## src/rtl/as_memaccess.sv

```systemverilog
// RV64I memory-access stage: data-memory handshake, load alignment/extension and MEM/WB register.
// Optional MISALIGN_TRAP_EN: misaligned accesses retire without a request and flag wb_misalign_o.
module as_memaccess #(
  parameter int XLEN    = 64,
  parameter int DADDR_W = 32,
  parameter int IADDR_W = 32
) (
  input  logic               clk_i,
  input  logic               rstn_i,
  input  logic               valid_i,
  input  logic [XLEN-1:0]    alu_result_i,
  input  logic [XLEN-1:0]    store_data_i,
  input  logic [2:0]         funct3_i,
  input  logic               mem_read_i,
  input  logic               mem_write_i,
  input  logic [1:0]         mux_result_src_i,
  input  logic [IADDR_W-1:0] return_address_i,
  input  logic [4:0]         rd_i,
  input  logic               reg_write_i,
  output logic               stall_o,
  output logic               dmem_req_o,
  output logic               dmem_we_o,
  output logic [DADDR_W-1:0] dmem_addr_o,
  output logic [7:0]         dmem_be_o,
  output logic [XLEN-1:0]    dmem_wdata_o,
  input  logic               dmem_gnt_i,
  input  logic               dmem_rvalid_i,
  input  logic [XLEN-1:0]    dmem_rdata_i,
  output logic               wb_valid_o,
  output logic [XLEN-1:0]    wb_alu_result_o,
  output logic [XLEN-1:0]    wb_data_mem_o,
  output logic [IADDR_W-1:0] wb_return_address_o,
  output logic [1:0]         wb_mux_result_src_o,
  output logic [4:0]         wb_rd_o,
  output logic               wb_reg_write_o
`ifdef MISALIGN_TRAP_EN
  ,
  output logic               wb_misalign_o
`endif
);

  typedef enum logic [1:0] {IDLE, WAIT_GNT, WAIT_RVALID} state_t;

  state_t            state;
  logic [2:0]        a_raw, a_al, cap_a, cap_f3;
  logic              misalign, mem_op;
  logic [7:0]        be_raw;
  logic [XLEN-1:0]   wdata_raw, shifted, load_data;

  assign a_raw = alu_result_i[2:0];

  // Byte offset rounded down to the natural alignment of the access size.
  always_comb begin
    case (funct3_i[1:0])
      2'b00:   a_al = a_raw;
      2'b01:   a_al = {a_raw[2:1], 1'b0};
      2'b10:   a_al = {a_raw[2], 2'b00};
      default: a_al = 3'b000;
    endcase
  end

`ifdef MISALIGN_TRAP_EN
  assign misalign = valid_i & (mem_read_i | mem_write_i) & (a_al != a_raw);
`else
  assign misalign = 1'b0;
`endif

  assign mem_op     = valid_i & (mem_read_i | mem_write_i) & ~misalign;
  assign dmem_req_o = mem_op & (state != WAIT_RVALID);
  assign dmem_we_o  = dmem_req_o & mem_write_i;
  assign dmem_addr_o = dmem_req_o ? {alu_result_i[DADDR_W-1:3], 3'b000} : '0;

  always_comb begin
    be_raw = 8'h00;
    case (funct3_i[1:0])
      2'b00:   be_raw = 8'h01 << a_al;
      2'b01:   be_raw = 8'h03 << a_al;
      2'b10:   be_raw = 8'h0F << a_al;
      default: be_raw = 8'hFF;
    endcase
  end

  assign dmem_be_o = dmem_req_o ? be_raw : 8'h00;

  // Each lane picks the store-data byte that repeats into it for the access size.
  for (genvar gi = 0; gi < 8; gi++) begin : g_lane
    localparam logic [2:0] LANE = 3'(gi);
    logic [2:0] src;
    always_comb begin
      case (funct3_i[1:0])
        2'b00:   src = 3'd0;
        2'b01:   src = {2'b00, LANE[0]};
        2'b10:   src = {1'b0, LANE[1:0]};
        default: src = LANE;
      endcase
    end
    assign wdata_raw[gi*8 +: 8] = store_data_i[{src, 3'b000} +: 8];
  end

  assign dmem_wdata_o = dmem_we_o ? wdata_raw : '0;

  always_comb begin
    stall_o = 1'b0;
    if (state == WAIT_RVALID)
      stall_o = ~dmem_rvalid_i;
    else if (mem_op)
      stall_o = ~(dmem_gnt_i & mem_write_i);
  end

  assign shifted = dmem_rdata_i >> {cap_a, 3'b000};

  always_comb begin
    case (cap_f3)
      3'b000:  load_data = {{(XLEN-8){shifted[7]}},   shifted[7:0]};
      3'b001:  load_data = {{(XLEN-16){shifted[15]}}, shifted[15:0]};
      3'b010:  load_data = {{(XLEN-32){shifted[31]}}, shifted[31:0]};
      3'b100:  load_data = {{(XLEN-8){1'b0}},         shifted[7:0]};
      3'b101:  load_data = {{(XLEN-16){1'b0}},        shifted[15:0]};
      3'b110:  load_data = {{(XLEN-32){1'b0}},        shifted[31:0]};
      default: load_data = shifted;
    endcase
  end

  always_ff @(posedge clk_i or negedge rstn_i) begin
    if (!rstn_i) begin
      state               <= IDLE;
      cap_a               <= 3'b000;
      cap_f3              <= 3'b000;
      wb_valid_o          <= 1'b0;
      wb_alu_result_o     <= '0;
      wb_data_mem_o       <= '0;
      wb_return_address_o <= '0;
      wb_mux_result_src_o <= 2'b00;
      wb_rd_o             <= 5'd0;
      wb_reg_write_o      <= 1'b0;
`ifdef MISALIGN_TRAP_EN
      wb_misalign_o       <= 1'b0;
`endif
    end else begin
      case (state)
        IDLE, WAIT_GNT: begin
          if (!mem_op)
            state <= IDLE;
          else if (!dmem_gnt_i)
            state <= WAIT_GNT;
          else if (mem_read_i) begin
            state  <= WAIT_RVALID;
            cap_a  <= a_al;
            cap_f3 <= funct3_i;
          end else
            state <= IDLE;
        end
        WAIT_RVALID: if (dmem_rvalid_i) state <= IDLE;
        default:     state <= IDLE;
      endcase

      // Stalled cycles hand writeback a bubble; the payload fields keep their last value.
      if (stall_o) begin
        wb_valid_o     <= 1'b0;
        wb_reg_write_o <= 1'b0;
`ifdef MISALIGN_TRAP_EN
        wb_misalign_o  <= 1'b0;
`endif
      end else begin
        wb_valid_o          <= valid_i;
        wb_reg_write_o      <= valid_i & reg_write_i & ~misalign;
        wb_alu_result_o     <= alu_result_i;
        wb_return_address_o <= return_address_i;
        wb_mux_result_src_o <= mux_result_src_i;
        wb_rd_o             <= rd_i;
        if (state == WAIT_RVALID)
          wb_data_mem_o <= load_data;
`ifdef MISALIGN_TRAP_EN
        wb_misalign_o       <= misalign;
`endif
      end
    end
  end

endmodule

```

## config.mk

```make
export PLATFORM = ihp-sg13g2
export DESIGN_NAME = as_memaccess
export DESIGN_NICKNAME = d
export VERILOG_FILES = /design/src/rtl/as_memaccess.sv
export SDC_FILE = /design/constraint.sdc
export NUM_CORES = 1
export LEC_CHECK = 0
export ABC_CLOCK_PERIOD_IN_PS = 2340
export BUFFER_PORTS_ARGS = -buffer_cell sg13g2_buf_2
export CORE_ASPECT_RATIO = 2
export CORE_MARGIN = 25
export CORE_UTILIZATION = 45
export DETAILED_ROUTE_END_ITERATION = 8
export PLACE_DENSITY = 0.87
export SLEW_MARGIN = 20
export SYNTH_ARGS = -nofsm -noshare
export SYNTH_HDL_FRONTEND = slang
export SYNTH_SLANG_ARGS = --single-unit
```

## constraint.sdc

```tcl
create_clock -name clk_i -period 2.34 [get_ports clk_i]
set_input_delay 0.468 -clock clk_i [delete_from_list [all_inputs] [get_ports clk_i]]
set_output_delay 0.468 -clock clk_i [all_outputs]
set_load 0.005 [all_outputs]
```

==> flow_summary.toml <==
[layout]
drive_above_1_share_pct = 36.5
fin_cells = 1613
utilization_pct = 64.1
fin_area_um2 = 25400
nets = 1842
antennaDiodeCount = 0
syn_to_final_growth_pct = 39.7

[setup_path]
crit_family = "buffers and inverters"
worst-path-buf-inv = 5
r2r_cells = 9
endpoint_kind = "output port"
r2r_slack_ps = 440
cp_num_cells = 9
max_stage_delay_ps = 210
cp-startpoint = "mem_write_i"
cp_max_fo = 8
r2r-end = "wb_data_mem_o[25]$_DFFE_PN0P_"
crit_required_ps = 1870
endpoint = "dmem_wdata_o[21]"
arrival_ps = 1570
critPathSlowestCell = "and3_1"
cp-start-kind = "input pin"
path_cells = "buf_2 -> or2_1 -> and3_1 -> nand2_1 -> inv_2 -> buf_2 -> buf_1 -> and2_1 -> buf_2"
r2r-start = "cap_a[1]$_DFFE_PN0P_"
crit_path_frequent_cell = "buf_2"
critPathKind = "input pin to output port"

[run]
cap_violations = 0

[logic_synthesis]
synth_xor_area_share_pct = 0
ys_seq_area_share_pct = 47.7
synth_compound_area_share_pct = 12.4
synthSimpleGateAreaFrac_pct = 10.7
ys.warnings.count = 1
avgSynthCellArea_um2 = 18.5
syn_inst = 982
ys_ff_latch = 177
muxShareOfSynthArea_pct = 21.9
yosysUniqueCellTypes = 28
synth_area_um2 = 18200
synth_comb_area_leader = "multiplexers"

[placed_design]
post-place-cells = 1549
placed_area_um2 = 23100
port_buffers = 514
routabilityCongestion = 0.655
dp_hpwl_um = 53100

[timing]
period_needed_ps = 2040
clock-skew-final_ps = 15.2
finalHoldViolations = 0
tns_ps = 0
worstMarginPinSlew_ps = 424
whs_ps = 287
finalSetupViolCount = 0
final_max_slew_viol_count = 0
relSlewSlack_pct = 83.1
drv_fanout = 1
min_period_over_period_pct = 87.0
rsz0062_at_grt = "false"
fmax_ghz = 0.491

[hold_path]
hold_class = "flip-flop to flip-flop"
min_delay_path_depth = 2

[clock_network]
cts_tree = "done"
cts_resized = 0
postCtsSetupRepairBufs = 0
clkLatencyLatePin_ps = 300
cts_inserted_buffers = 49
clkTransAtPathRegs_ps = 20
cts_num_sinks = 177
ctsHoldBuffers = 0
htreeDepth = 5
cts_buffer_depth = 3
cts-root-buf = "buf_16"

[route]
vias = 10700
firstDrtPassIters = 5
drt_iter0_drc = 1214
wl_per_cell_um = 40.1
drc_errors = 0
avgViaCountPerCell = 6.62
drt.antenna.violating_nets = 0
routed_wirelength_um = 64600

[die]
fp-row-count = 74
nWellTaps = 0
design.core.area_um2 = 39600
io-pin-count = 518
floorplan.initialDensity_pct = 45.9
fp.dieArea_um2 = 64200
die_h_um = 334
die_x_um = 192

[global_routing]
overflow = 0
grt_pass1_vias = 10500
grt_max_degree = 17
grt_antenna_before_repair = 0
grtUsageTotal_pct = 13.1
grt_pass1_wl_um = 89500

[pwr]
peakVddDrop_v = 0.00534
power_density_nw_per_um2 = 472
leakagePower_uw = 1.14

[status]
violations = "fanout limit"
status = "complete, but fails checks"
==> cell type report <==
cell class              count  area, µm²
clock buffers              49       2220
clock inverters            15       81.6
fillers                  1780      14200
inverters                  72        399
multi-input cells         638       8180
flip-flops and latches    177       8670
tie cells                   3       21.8
repair buffers            659       5800
==> cells in the mapped netlist <==
library cell  number  area, µm²
dfrbpq_1         177       8670
mux2_1           173       3140
and2_1            77        699
inv_1             68        370
a22oi_1           63        683
a21oi_1           57        517
buf_1             52        377
nand2_1           52        377
o21ai_1           51        463
nor2_1            46        334
a221oi_1          40        581
buf_2             23        209
mux4_1            22        838
nor3_1            22        200
buf_4             14        203
nand2b_1          12        109
nand3_1            6       54.4
buf_8              5        118
nor2b_1            5       45.4
inv_2              4       29.0
or2_1              4       36.3
and3_1             2       25.4
nor2_2             2       21.8
a21oi_2            1       14.5
nand3b_1           1       12.7
nor2b_2            1       12.7
nor3_2             1       16.3
tielo              1       7.26
==> routing by layer <==
metal	wire (µm)	track usage [%]	up-vias
Metal5	67	0	-
Metal4	5660	1.63	10
Metal3	28100	19.3	641
Metal2	30800	33.0	5133
Metal1	-	-	4899
==> tightest hold or removal path: stages (launching register included) <==
cell and delay, ps:
dfrbpq_1 170, nand2_1 40, o21ai_1 40
==> layout by cell type (no fill, tap or decap), drive strengths merged <==
master / synthesis / final
a221oi: 40 / 40
mux4: 22 / 22
nor2b: 6 / 6
nand3b: 1 / 1
o21ai: 51 / 51
buf: 94 / 708
a21oi: 58 / 58
and3: 2 / 2
inv: 72 / 87
and2: 77 / 77
dfrbpq: 177 / 177
nor3: 23 / 23
tielo: 1 / 3
a22oi: 63 / 63
nand2: 52 / 52
nor2: 48 / 48
mux2: 173 / 173
nand3: 6 / 6
or2: 4 / 4
nand2b: 12 / 12
==> per-stage QoR <==
stage | total power (µW) | setup WS, ps
2_1_floorplan | 6410 | 667
3_3_place_gp | 7600 | 377
3_5_place_dp | 7690 | 325
4_1_cts | 12000 | 322
5_1_grt | 12400 | 219
6_report | 12000 | 304
==> state kept, by name, summed over array words and instances, names as in the netlist <==
name                 cells
state                    2
wb_return_address_o     32
cap_a                    3
wb_rd_o                  5
wb_valid_o               1
cap_f3                   3
wb_mux_result_src_o      2
wb_alu_result_o         64
wb_reg_write_o           1
wb_data_mem_o           64
==> power breakdown <==
part | switching [µW] | internal [µW] | total, µW
Sequential | 272 | 4960 | 5230
Clock | 1200 | 3050 | 4250
Combinational | 1280 | 1210 | 2490
Total | 2750 | 9220 | 12000
==> kinds of logic (layout without fill, tap and decap cells) <==
| kind of cell | count (synthesis) | count (layout) |
|---|---|---|
| compound gates | 212 | 212 |
| simple gates | 231 | 231 |
| buf+inv | 166 | 795 |
| other cells | 1 | 3 |
| flops | 177 | 177 |
| mux | 195 | 195 |
==> worst min-delay path by stage <==
| stage | start | to | slack (ps) |
|---|---|---|---|
| after floorplan | wb_data_mem_o[0]$_DFFE_PN0P_ | wb_data_mem_o[0]$_DFFE_PN0P_ | 270 |
| after global placement | wb_data_mem_o[15]$_DFFE_PN0P_ | wb_data_mem_o[15]$_DFFE_PN0P_ | 270 |
| after detailed placement | wb_data_mem_o[0]$_DFFE_PN0P_ | wb_data_mem_o[0]$_DFFE_PN0P_ | 280 |
| after CTS | wb_data_mem_o[0]$_DFFE_PN0P_ | wb_data_mem_o[0]$_DFFE_PN0P_ | 280 |
| after global routing | reg_write_i | wb_reg_write_o$_DFF_PN0_ | 270 |
| final | wb_data_mem_o[0]$_DFFE_PN0P_ | wb_data_mem_o[0]$_DFFE_PN0P_ | 290 |
Power figures use the tool's default switching activity.
